--- src/rtl/audio_pkg.sv ---
`default_nettype none
// +------------------------------------------------------------------+
// | audio_pkg                                                        |
// | Shared types, constants and arithmetic helpers for the audio     |
// | mixer and delta-sigma modulator.                                 |
// | Revision: 1.0                                                    |
// +------------------------------------------------------------------+
package audio_pkg;

    typedef enum logic [1:0] {
        IDLE = 2'd0,
        MIX  = 2'd1,
        LOAD = 2'd2
    } mix_state_t;

    localparam logic ORDER1 = 1'b0;
    localparam logic ORDER2 = 1'b1;

    // Wide enough that CHANNELS full-scale samples never wrap.
    function automatic int sum_width(input int width, input int channels);
        return width + $clog2(channels) + 1;
    endfunction

    function automatic logic signed [63:0] saturate(input logic signed [63:0] value,
                                                    input int bits);
        logic signed [63:0] hi;
        logic signed [63:0] lo;
        hi = (64'sd1 <<< (bits - 1)) - 64'sd1;
        lo = -(64'sd1 <<< (bits - 1));
        if (value > hi) return hi;
        if (value < lo) return lo;
        return value;
    endfunction

endpackage
`default_nettype wire

--- src/rtl/audio_dsm_core.sv ---
`default_nettype none
// +------------------------------------------------------------------+
// | audio_dsm_core                                                   |
// | First/second-order delta-sigma modulator producing a 1-bit pwm.  |
// | Revision: 1.0                                                    |
// +------------------------------------------------------------------+
module audio_dsm_core
    import audio_pkg::*;
#(
    parameter int WIDTH = 12
) (
    input  logic                    clk,
    input  logic                    reset,
    input  logic signed [WIDTH-1:0] mix,
    input  logic                    order,
    output logic                    pwm
);

    localparam int c_i1_w = WIDTH + 2;
    localparam int c_i2_w = WIDTH + 4;

    logic                      r_order;
    logic [WIDTH-1:0]          r_acc;
    logic signed [c_i1_w-1:0]  r_i1;
    logic signed [c_i2_w-1:0]  r_i2;
    logic                      r_pwm;

    logic [WIDTH-1:0]          w_x;
    logic [WIDTH:0]            w_acc_sum;
    logic signed [63:0]        w_mix64;
    logic signed [63:0]        w_fb64;
    logic signed [63:0]        w_i1_64;
    logic signed [63:0]        w_i1n_64;
    logic signed [63:0]        w_i2_64;
    logic signed [c_i1_w-1:0]  w_i1_next;
    logic signed [c_i2_w-1:0]  w_i2_next;

    // Offset-binary view of the mix: carry rate equals x / 2^WIDTH.
    assign w_x       = {~mix[WIDTH-1], mix[WIDTH-2:0]};
    assign w_acc_sum = {1'b0, r_acc} + {1'b0, w_x};

    assign w_mix64   = {{(64-WIDTH){mix[WIDTH-1]}}, mix};
    assign w_fb64    = r_pwm ? (64'sd1 <<< (WIDTH - 1)) : -(64'sd1 <<< (WIDTH - 1));
    assign w_i1_64   = {{(64-c_i1_w){r_i1[c_i1_w-1]}}, r_i1};
    assign w_i2_64   = {{(64-c_i2_w){r_i2[c_i2_w-1]}}, r_i2};
    assign w_i1_next = c_i1_w'(saturate(w_i1_64 + w_mix64 - w_fb64, c_i1_w));
    assign w_i1n_64  = {{(64-c_i1_w){w_i1_next[c_i1_w-1]}}, w_i1_next};
    assign w_i2_next = c_i2_w'(saturate(w_i2_64 + w_i1n_64 - w_fb64, c_i2_w));

    always_ff @(posedge clk) begin
        if (reset) begin
            r_order <= ORDER1;
            r_acc   <= '0;
            r_i1    <= '0;
            r_i2    <= '0;
            r_pwm   <= 1'b0;
        end else begin
            r_order <= order;
            if (order != r_order) begin
                r_acc <= '0;
                r_i1  <= '0;
                r_i2  <= '0;
                r_pwm <= 1'b0;
            end else if (order == ORDER2) begin
                r_i1  <= w_i1_next;
                r_i2  <= w_i2_next;
                r_pwm <= ~w_i2_next[c_i2_w-1];
            end else begin
                r_acc <= w_acc_sum[WIDTH-1:0];
                r_pwm <= w_acc_sum[WIDTH];
            end
        end
    end

    assign pwm = r_pwm;

endmodule
`default_nettype wire

--- src/rtl/audio_mix_dsm.sv ---
`default_nettype none
// +------------------------------------------------------------------+
// | audio_mix_dsm                                                    |
// | Per-channel gain/mute, serial saturating mixer, delta-sigma out. |
// | Revision: 1.0                                                    |
// +------------------------------------------------------------------+
module audio_mix_dsm
    import audio_pkg::*;
#(
    parameter int WIDTH     = 12,
    parameter int CHANNELS  = 4,
    parameter int GAIN_BITS = 2
) (
    input  logic                          clk,
    input  logic                          reset,
    input  logic [CHANNELS*WIDTH-1:0]     sample,
    input  logic                          sample_valid,
    output logic                          sample_ready,
    input  logic [CHANNELS*GAIN_BITS-1:0] gain,
    input  logic [CHANNELS-1:0]           mute,
    input  logic                          order,
    output logic                          clip,
    output logic                          pwm
);

    localparam int c_sum_w = sum_width(WIDTH, CHANNELS);
    localparam int c_idx_w = (CHANNELS > 1) ? $clog2(CHANNELS) : 1;
    localparam logic [c_idx_w-1:0] c_last_idx = c_idx_w'(CHANNELS - 1);

    mix_state_t                   r_state;
    mix_state_t                   w_state_next;
    logic [CHANNELS*WIDTH-1:0]    r_frame;
    logic [CHANNELS*GAIN_BITS-1:0] r_gain;
    logic [CHANNELS-1:0]          r_mute;
    logic [c_idx_w-1:0]           r_idx;
    logic signed [c_sum_w-1:0]    r_sum;
    logic signed [WIDTH-1:0]      r_mix;

    logic [WIDTH-1:0]             w_chan;
    logic [GAIN_BITS-1:0]         w_shift;
    logic signed [WIDTH-1:0]      w_shifted;
    logic signed [c_sum_w-1:0]    w_term;
    logic signed [63:0]           w_sum64;

    assign w_chan    = r_frame[32'(r_idx) * WIDTH +: WIDTH];
    assign w_shift   = r_gain[32'(r_idx) * GAIN_BITS +: GAIN_BITS];
    assign w_shifted = $signed(w_chan) >>> w_shift;
    assign w_term    = r_mute[r_idx] ? '0
                     : {{(c_sum_w-WIDTH){w_shifted[WIDTH-1]}}, w_shifted};
    assign w_sum64   = {{(64-c_sum_w){r_sum[c_sum_w-1]}}, r_sum};

    always_comb begin
        w_state_next = r_state;
        case (r_state)
            IDLE:    if (sample_valid) w_state_next = MIX;
            MIX:     if (r_idx == c_last_idx) w_state_next = LOAD;
            LOAD:    w_state_next = IDLE;
            default: w_state_next = IDLE;
        endcase
    end

    always_ff @(posedge clk) begin
        if (reset) begin
            r_state <= IDLE;
            r_frame <= '0;
            r_gain  <= '0;
            r_mute  <= '0;
            r_idx   <= '0;
            r_sum   <= '0;
            r_mix   <= '0;
        end else begin
            r_state <= w_state_next;
            case (r_state)
                IDLE: begin
                    if (sample_valid) begin
                        r_frame <= sample;
                        r_gain  <= gain;
                        r_mute  <= mute;
                        r_sum   <= '0;
                        r_idx   <= '0;
                    end
                end
                MIX: begin
                    r_sum <= r_sum + w_term;
                    r_idx <= r_idx + c_idx_w'(1);
                end
                LOAD:    r_mix <= WIDTH'(saturate(w_sum64, WIDTH));
                default: ;
            endcase
        end
    end

    assign sample_ready = (r_state == IDLE);
    // The final sum is stable throughout LOAD, so clip can be decoded directly.
    assign clip = (r_state == LOAD) && (saturate(w_sum64, WIDTH) != w_sum64);

    audio_dsm_core #(
        .WIDTH (WIDTH)
    ) u_core (
        .clk   (clk),
        .reset (reset),
        .mix   (r_mix),
        .order (order),
        .pwm   (pwm)
    );

endmodule
`default_nettype wire

--- config.mk ---
export PLATFORM = ihp-sg13g2
export DESIGN_NAME = audio_mix_dsm
export DESIGN_NICKNAME = d
export VERILOG_FILES = /design/src/rtl/audio_pkg.sv /design/src/rtl/audio_dsm_core.sv /design/src/rtl/audio_mix_dsm.sv
export SDC_FILE = /design/constraint.sdc
export NUM_CORES = 1
export LEC_CHECK = 0
export BUFFER_PORTS_ARGS = -buffer_cell sg13g2_buf_2
export CAP_MARGIN = 20
export CORE_MARGIN = 17
export CORE_UTILIZATION = 60
export DETAILED_ROUTE_END_ITERATION = 16
export PLACE_DENSITY = 0.8
export SYNTH_ARGS = -nofsm -noshare
export SYNTH_HDL_FRONTEND = slang
export SYNTH_SLANG_ARGS = --single-unit
--- constraint.sdc ---
create_clock -name clk -period 4.2 [get_ports clk]
set_input_delay 0 -clock clk [delete_from_list [all_inputs] [get_ports clk]]
set_output_delay 0 -clock clk [all_outputs]
set_load 0.02 [all_outputs]
==> metrics.csv, run 1 <==
metric,value,unit
GRT Metal2 Usage,0.332,
total chip power,4.04,mW
Final #Nets,1634,
grt Metal4 use,0.00556,
CP startpoint kind,flip-flop,
DRC,0,
failing checks,fanout limit,
Die W,207,um
Pins Over Slew Limit,0,
kind of critical path,reg2reg,
R2R cell count,20,
Die Y,207,um
Pre-antenna DRT Iters,5,
Final Skew,6.82,ps
fmax,0.258,GHz
port buffer count,66,
"top cells by area, synth","dfrbpq_1 37%, nand2_1 8.9%, a21oi_1 7.4%",
die area,43000,um^2
Switching Share,0.211,
pin count of the biggest net entering global routing,17,
CTS resizes,0,
sequential share of power,0.458,
DR WL/cell,24.7,um
count of different cell masters after synthesis,39,
Leak,639,nW
"antenna viol nets, final",0,
crit path DAT,4120,ps
internal power,3.18,mW
"commonest non-fill, non-tap cell in the layout",nand2_1,
Tcrit/Tclk final,0.924,
routability cong.,0.563,
H-tree Lvls,5,
VDD IR-drop max,2960,uV
Critical Path End,u_core.r_i2[8],
# diodes,0,
Post-DP HPWL,25700,um
Global Route Usage Sum,0.121,
unrepaired setup endpoints after global routing,false,
Final min period,3880,ps
final hold violation count,0,
FF-to-FF End,u_core.r_i2[8],
Congestion Overflow GR,0,
CTS Sinks,135,
antenna violations before repair,0,
slowest library cell on the worst path,a221oi_1,
insertion delay to the later sink of the worst-skew pair,370,ps
crit path cell chain,xor2_1 > a22oi_1 > a22oi_1 > or3_1 > a21o_1 > buf_1 > nand2_2 > a221oi_1 > a221oi_1 > a221oi_1 > and3_1 > a21o_2 > a21oi_2 > a221oi_1 > nand3_1 > o21ai_1 > buf_1 > buf_1 > a21o_1 > o21ai_1,
max-fanout violation count,1,
Comb pwr share,0.138,
initial DRC count,877,
Clk network pwr share,0.404,
share of cells above drive strength 1,0.0825,
Slew @ Worst Pin,382,ps
most frequent cells in the layout,"220 x nand2_1, 148 x a21oi_1, 135 x dfrbpq_1, 135 x tiehi, 121 x nor2_1",
Hold Path Stages,3,
post-synthesis register bit count,135,
cell count after synthesis,1299,
Worst path most repeated cell,a221oi_1,
worst hold path class,in2reg,
final setup vio count,0,
Metal3 usage,0.167,
WP data required,4440,ps
Critical Path Source,u_core.r_i1[4],
busiest grt layer,Metal2,
Critical R2R Launch,u_core.r_i1[4],
Fin Setup TNS,0,ps
R2R setup slack,320,ps
switching power,0.853,mW
warnings from Yosys,1,
total number of vias,9962,
PwrDens,187,nW/um^2
max cap viols,0,
CP peak stage delay,380,ps
Detailed Route WL,38900,um
vias in the first global route,9514,
area grow syn2layout,20.0,%
post-synthesis sequential area ratio,0.367,
Syn Area/Cell,13.9,um^2
clk buf depth,3,
Max-slew headroom,0.848,
critical path peak fanout,8,
Synth Cell Area,18000,um^2
TritonCTS clock tree,done,
global-route wire length before repair,61700,um
cell accounting for the most synthesized area,dfrbpq_1,
row count,45,
Well Taps,0,
outcome,finished with violations,
vias per cell,6.33,
CTS root buf,buf_8,
io pins,67,
Core ar.,29400,um^2
TritonCTS buffer count,49,
CP endpoint kind,flip-flop,
starting utilization of the core area,0.614,
post-synth top area share,0.367,
"CTS clk-pin slew, worst paths",30,ps
-- power by group through the flow --
stage	sequential [mW]	clock, mW	combinational (mW)
after floorplan	1.84	0	0.418
after global placement	1.86	0	0.486
after detailed placement	1.86	0	0.496
after CTS	1.85	1.63	0.535
after global routing	1.85	1.70	0.613
final	1.85	1.63	0.558
-- registers in the layout (all words and copies together) (netlist names) --
name	flops
u_core.r_acc	12
u_core.r_i2	16
u_core.r_order	1
r_mute	4
r_mix	12
u_core.r_i1	14
r_idx	2
r_frame	48
r_state	2
r_gain	8
u_core.pwm	1
r_sum	15
-- per-layer routing --
layer	wire, um	share of wire
Metal2	20800	0.53
Metal3	15300	0.39
Metal4	2810	0.072
Metal5	33	0.00085
-- cell families after synthesis --
family,after synthesis,share of synthesized area
buf+inv,174,0.0793
xor+xnor,72,0.0580
other cells,1,0.000402
flops,135,0.367
compound gates,344,0.189
mux,36,0.0585
simple gates,537,0.248
-- cell type report --
cell class | instances | area, um^2
Inverter | 41 | 225
Clock inverter | 7 | 38.1
Sequential cell | 135 | 6610
Tie cell | 135 | 980
Timing Repair Buffer | 219 | 2290
Clock buffer | 49 | 1500
Fill cell | 1269 | 7760
Multi-Input combinational cell | 989 | 9980
-- worst min-delay path by stage --
stage	from	endpoint
3_3_place_gp	reset	r_mix[11]
4_1_cts	reset	r_mix[11]
2_1_floorplan	sample[7]	r_frame[7]
6_report	reset	r_mix[11]
3_5_place_dp	reset	r_mix[11]
5_1_grt	reset	r_mix[11]
-- synthesized netlist by cell type --
cell type  instances
nor2_2             1
or4_1              3
inv_2              1
nor4_2             2
buf_16             1
a221oi_1          15
and2_1            27
a21oi_2            8
inv_1             40
nand4_1           14
mux4_1            20
and3_1            13
nand3_1           28
xnor2_1           52
dfrbpq_1         135
o21ai_1          113
xor2_1            20
tiehi              1
nor2_1           121
or3_1             10
nand3b_1           6
buf_2             17
a22oi_1           30
mux2_1            15
buf_1             99
or2_1             23
mux2_2             1
a21o_1            29
buf_4             10
nor4_1             4
nand2_1          220
and4_1             7
buf_8              6
nand2b_1          11
nor3_1            35
nand2_2            1
a21o_2             1
a21oi_1          148
nor2b_1           11
-- metrics by stage --
step           instance area (um^2)  instances  hold slack [ps]  setup slack, ps  utilization
2_1_floorplan                 19000       1433              106             1200            -
3_3_place_gp                  19000       1455              167              585        0.648
3_5_place_dp                  19000       1455              164              439        0.648
4_1_cts                       21600       1575              136              375        0.736
5_1_grt                       21600       1575              140            0.186        0.736
6_report                      21600       1575              149              321        0.736
-- timing repair --
item | in CTS | in global routing
setup buffers | 0 | 0
hold buffers | 64 | 0
hold endpoints to repair | 74 | 0
-- critical path, delay by kind of cell, from the launching register on --
family	cells	cell delay, ps
buffers and inverters	3	530
DFF	1	250
AOI/OAI and AO/OA	12	1980
and+or+nand+nor	4	750
xor gates and xnor gates	1	240
(Power assumes the default switching activity.)
==> run 2, diff against run 1 <==
==> constraint.sdc (replaced) <==
create_clock -name clk -period 4.2 [get_ports clk]
set_input_delay 0 -clock clk [delete_from_list [all_inputs] [get_ports clk]]
set_output_delay 0 -clock clk [all_outputs]
set_load 0.1 [all_outputs]
==> run 2 against run 1 <==
The run still ends with fanout limit unresolved. Die area unchanged. Final area increased by 0.66%. Critical path depth increased by 1. Via count increased by 0.64%. Combinational power increased by 2%. Core utilization increased by 0.49 points. Critical path type unchanged. Largest power group unchanged.
==> metrics.csv, run 2 (synthesis results as in run 1) <==
metric,value,unit,change
switching power,0.851,mW,-0.25%
PwrDens,185,nW/um^2,-0.56%
Detailed Route WL,38300,um,-1.5%
fin area,21800,um^2,+0.66%
global-route wire length before repair,61600,um,-0.12%
Final Skew,5.41,ps,-1.41 ps
pin count of the biggest net entering global routing,17,,unchanged
setup ws final,394,ps,+72.7 ps
CTS Sinks,135,,unchanged
insertion delay to the later sink of the worst-skew pair,370,ps,about the same
CP endpoint kind,flip-flop,,
sequential share of power,0.458,,about the same
FILL cells,1247,,-1.7%
register area,6610,um^2,unchanged
total number of vias,10026,,+0.64%
final setup vio count,0,,unchanged
starting utilization of the core area,0.614,,unchanged
initial DRC count,818,,-6.7%
DRC,0,,unchanged
DP Area,19100,um^2,about the same
max cap viols,0,,unchanged
Max-slew headroom,0.848,,about the same
crit path DAT,4060,ps,-60 ps
Worst path most repeated cell,buf_1,,
Die W,207,um,unchanged
Die Y,207,um,unchanged
DP Worst Slack,394,ps,-44.4 ps
share of cells above drive strength 1,0.0820,,-0.000572
"CP delay by family, top",compound AO/OA/AOI/OAI gates,,
Biggest register,r_frame,,
Pins Over Slew Limit,0,,unchanged
Metal3 usage,0.170,,+0.00372
critical path peak fanout,8,,unchanged
slowest library cell on the worst path,o21ai_1,,
H-tree Lvls,5,,unchanged
WP data required,4450,ps,about the same
Clk network pwr share,0.402,,-0.002
# diodes,0,,unchanged
total chip power,4.04,mW,about the same
CP startpoint kind,flip-flop,,
most frequent cells in the layout,"220 x nand2_1, 148 x a21oi_1, 135 x dfrbpq_1, 135 x tiehi, 121 x nor2_1",,
TritonCTS buffer count,49,,unchanged
max-fanout violation count,1,,unchanged
row count,45,,unchanged
VDD IR-drop max,6510,uV,+120%
Congestion Overflow GR,0,,unchanged
die area,43000,um^2,unchanged
Switching Share,0.211,,-0.000740
DR WL/cell,24.2,um,-2.2%
Final min period,3810,ps,-72.7 ps
"commonest non-fill, non-tap cell in the layout",nand2_1,,
busiest grt layer,Metal2,,
clk buf depth,3,,unchanged
routability cong.,0.563,,about the same
max reg flops,48,,unchanged
CTS resizes,0,,unchanged
Comb pwr share,0.141,,+0.003
antenna violations before repair,0,,unchanged
kind of critical path,reg2reg,,
CP peak stage delay,290,ps,-90 ps
vias per cell,6.32,,about the same
Slew @ Worst Pin,381,ps,-1.19 ps
grt Metal4 use,0.00773,,+0.00216
port buffer count,66,,unchanged
Fin Setup TNS,0,ps,unchanged
internal power,3.19,mW,+0.19%
GRT Metal2 Usage,0.320,,-0.0119
Pre-antenna DRT Iters,4,,-1
Multi-input gate area,9980,um^2,unchanged
worst hold path class,in2reg,,
Well Taps,0,,unchanged
"CTS clk-pin slew, worst paths",30,ps,about the same
fmax,0.263,GHz,+1.9%
CTS root buf,buf_8,,
Tcrit/Tclk final,0.906,,-0.0173
area grow syn2layout,20.8,%,
Leak,635,nW,-0.61%
Global Route Usage Sum,0.120,,-0.00109
largest registers,"r_frame x48, u_core.r_i2 x16, r_sum x15",,
vias in the first global route,9613,,+1.0%
failing checks,fanout limit,,
Core ar.,29400,um^2,unchanged
final hold violation count,0,,unchanged
unrepaired setup endpoints after global routing,false,,
crit path cell chain,xor2_1 > o21ai_1 > a22oi_1 > or3_1 > a21o_1 > buf_1 > nand2_2 > a221oi_1 > buf_1 > nor2_1 > a221oi_1 > and3_1 > a21o_2 > a21oi_2 > a221oi_1 > nand3_1 > o21ai_1 > buf_1 > buf_1 > a21oi_2 > a21o_1,,
TritonCTS clock tree,done,,
Post-DP HPWL,25600,um,-0.20%
io pins,67,,unchanged
Buf/Inv on CP,4,,+1
outcome,finished with violations,,
Final #Nets,1645,,+0.67%
"antenna viol nets, final",0,,unchanged
[run 2: cell types whose count changed in the layout (fill, tap and decap cells not counted)]
cell,previous run,this run
dlygate4sd3_1,64,71
buf_1,89,93
[run 2: repair_timing]
| action | 4_1_cts | 5_1_grt |
|---|---|---|
| setup endpoints to repair | 0 | 7 |
| hold buffers | 71 | 0 |
| endpoints found under the hold margin | 68 | 0 |
| setup buffers | 0 | 3 |
[run 2: area by class of cell]
| class | instances | share of cell area |
|---|---|---|
| repair buffers | 230 | 0.112 |
| tie cells | 135 | 0.0450 |
| clock inverters | 7 | 0.00175 |
| clock buffers | 49 | 0.0691 |
| multi-input cells | 989 | 0.458 |
| flip-flops and latches | 135 | 0.304 |
| inverters | 41 | 0.0103 |
[run 2: layer usage]
metal,up-vias,wire (um),share of wire
Metal1,4986,-,-
Metal2,4587,20200,0.53
Metal3,447,15300,0.40
Metal4,6,2710,0.071
Metal5,-,51,0.0013
[run 2: power groups by stage]
stage / sequential [mW] / combinational (mW) / clock, mW
2_1_floorplan: 1.84 / 0.420 / 0
3_3_place_gp: 1.86 / 0.490 / 0
3_5_place_dp: 1.86 / 0.499 / 0
4_1_cts: 1.85 / 0.542 / 1.63
5_1_grt: 1.85 / 0.622 / 1.69
6_report: 1.85 / 0.568 / 1.62
[run 2: path summary, 6_finish.rpt]
path                              startpoint              to  slack (ps)  depth (start not counted)
worst min register to register     r_gain[7]       r_gain[7]         310                          2
worst max-delay path                r_mix[4]  u_core.r_i2[5]         390                         21
worst min-delay path            sample_valid       r_sum[10]          70                          4
worst max register to register      r_mix[4]  u_core.r_i2[5]         390                         21
[run 2: through the flow]
stage | instances | utilization | hold slack (ps)
after floorplan | 1433 | - | 106
after CTS | 1583 | 0.740 | 32.6
after detailed placement | 1456 | 0.648 | 174
final | 1586 | 0.741 | 73.4
after global routing | 1586 | 0.741 | 81.6
after global placement | 1456 | 0.648 | 172
[run 2: tightest hold or removal path, cell delays in order]
cell and delay (ps):
buf_2 80, o21ai_1 180, nand2_1 80, a21oi_1 60
==> run 3, diff against run 2 <==
clock period = 4.6 ns   (was 4.2 ns; I/O delays follow)
==> run 3 against run 2 <==
The flow still finishes with violations (fanout limit). Global-route usage fell by 0.066 points. Clock skew increased by 1.4 ps. Core utilization is essentially flat. Setup slack better by 270 ps. Register-to-register slack improved by 270 ps. Clock power fell by 9%. Count of clock-buffer cells in the layout stayed put. Power is 8.8% lower. Critical path type unchanged. Largest cell class unchanged. Largest power group unchanged.
==> metrics.csv, run 3 (synthesis results as in run 1) <==
metric,value,unit,change
FILL cells,1246,,-0.080%
TritonCTS buffer count,49,,unchanged
PwrDens,169,nW/um^2,-8.9%
Post-CTS Setup Bufs,0,,unchanged
final hold violation count,0,,unchanged
most frequent cells in the layout,"220 x nand2_1, 148 x a21oi_1, 135 x dfrbpq_1, 135 x tiehi, 121 x nor2_1",,
Comb pwr share,0.140,,about the same
Critical Path Source,u_core.r_i1[8],,
switching power,0.772,mW,-9.3%
unrepaired setup endpoints after global routing,false,,
Max-slew headroom,0.838,,-0.0100
DR WL/cell,24.0,um,-0.46%
Core ar.,29400,um^2,unchanged
min-delay src,gain[7],,
placed insts,1453,,-0.21%
CTS resizes,0,,unchanged
routability cong.,0.563,,about the same
TritonCTS clock tree,done,,
fmax,0.254,GHz,-3.2%
crit path DAT,4180,ps,+120 ps
Congestion Overflow GR,0,,unchanged
CTS Sinks,135,,unchanged
antenna violations before repair,0,,unchanged
Metal4 wire length,2950,um,+8.8%
pin count of the biggest net entering global routing,17,,unchanged
Leak,634,nW,about the same
CP endpoint kind,flip-flop,,
"CTS clk-pin slew, worst paths",30,ps,about the same
Final #Nets,1642,,-0.18%
Detailed Route WL,38100,um,-0.65%
Tcrit/Tclk final,0.855,,-0.0514
FF-to-FF End,u_core.r_i2[4],,
max cap viols,0,,unchanged
total number of vias,10043,,+0.17%
CP startpoint kind,flip-flop,,
VDD IR-drop max,5580,uV,-14%
Final Skew,6.83,ps,+1.42 ps
row count,45,,unchanged
max-fanout violation count,1,,unchanged
failing checks,fanout limit,,
io pins,67,,unchanged
Die W,207,um,unchanged
insertion delay to the later sink of the worst-skew pair,370,ps,about the same
Multi-input gate area,9980,um^2,unchanged
H-tree Lvls,5,,unchanged
kind of critical path,reg2reg,,
starting utilization of the core area,0.614,,unchanged
# diodes,0,,unchanged
Final min period,3930,ps,+126 ps
initial DRC count,856,,+4.6%
final setup vio count,0,,unchanged
Pre-antenna DRT Iters,5,,+1
CTS root buf,buf_8,,
R2R setup slack,670,ps,+270 ps
Clk network pwr share,0.402,,about the same
R2R cell count,21,,unchanged
Fin Setup TNS,0,ps,unchanged
post-route insts no fill,1583,,-0.19%
area grow syn2layout,20.8,%,about the same
worst hold path class,in2reg,,
WL Metal3,15100,um,-1.8%
Critical Path End,u_core.r_i2[4],,
internal power,2.91,mW,-8.7%
"commonest non-fill, non-tap cell in the layout",nand2_1,,
port buffer count,66,,unchanged
Global Route Usage Sum,0.120,,-0.000659
clk buf depth,3,,unchanged
die area,43000,um^2,unchanged
share of cells above drive strength 1,0.0821,,+0.000155
vias in the first global route,9567,,-0.48%
vias per cell,6.34,,+0.36%
global-route wire length before repair,61200,um,-0.76%
Well Taps,0,,unchanged
sequential share of power,0.458,,about the same
worst hold slack,183,ps,+110 ps
Post-DP HPWL,25300,um,-1.4%
outcome,finished with violations,,
"antenna viol nets, final",0,,unchanged
Slew @ Worst Pin,406,ps,+25.2 ps
Biggest register,r_frame,,
DRC,0,,unchanged
register area,6610,um^2,unchanged
Critical R2R Launch,u_core.r_i1[8],,
max reg flops,48,,unchanged
Die Y,207,um,unchanged
WP data required,4850,ps,+400 ps
Pins Over Slew Limit,0,,unchanged
critical path peak fanout,8,,unchanged
Switching Share,0.210,,-0.000999
Metal2 wire length,20000,um,-0.92%
largest registers,"r_frame x48, u_core.r_i2 x16, r_sum x15",,
==> run 3: power by group through the flow <==
stage,registers [mW],logic [mW],clock network [mW]
2_1_floorplan,1.68,0.383,0
3_3_place_gp,1.70,0.446,0
3_5_place_dp,1.70,0.454,0
4_1_cts,1.68,0.494,1.49
5_1_grt,1.69,0.566,1.55
6_report,1.69,0.515,1.48
==> run 3: cell type report <==
type | count | share of cell area
inverters | 41 | 0.0103
clock inverters | 7 | 0.00175
clock buffers | 49 | 0.0690
repair buffers | 227 | 0.112
multi-input cells | 989 | 0.458
tie cells | 135 | 0.0450
flip-flops and latches | 135 | 0.304
==> run 3: through the flow <==
stage / power, mW / instance area, um^2 / utilization / setup slack, ps
finish: 3.68 / 21800 / 0.741 / 668
detailed placement: 2.15 / 19000 / 0.648 / 741
floorplan: 2.06 / 19000 / - / 1310
global placement: 2.14 / 19000 / 0.648 / 906
CTS: 3.66 / 21800 / 0.741 / 734
global route: 3.80 / 21800 / 0.741 / 385
==> run 3: worst min path at each step <==
stage | end | slack [ps] | depth (start not counted)
final | r_gain[7] | 180 | 4
after global placement | r_frame[12] | 170 | 3
after global routing | r_gain[7] | 150 | 4
after floorplan | r_frame[7] | 110 | 2
after detailed placement | r_frame[2] | 180 | 3
after CTS | r_gain[0] | 140 | 4
==> run 3: what timing repair did <==
action	in CTS	in global routing
endpoints found under the hold margin	67	0
hold buffers	74	0
endpoints found under the setup margin	0	0
==> run 3: routing by layer <==
metal,track usage,share of wire
Metal5,0,0.00066
Metal4,0.00732,0.078
Metal3,0.168,0.40
Metal2,0.320,0.53
==> run 3: critical path: stages (launching register included) <==
cell and delay (ps):
dfrbpq_1 250, xor2_1 270, mux2_1 220, mux2_1 110
or3_1 200, a21o_1 180, a21oi_2 140, buf_1 200
buf_1 180, nand3b_1 120, and4_1 120, a22oi_1 190
o21ai_1 150, o21ai_1 150, a22oi_1 100, a221oi_1 140
nand3_1 180, o21ai_1 300, buf_1 230, buf_1 170
o21ai_1 90, a21o_1 120
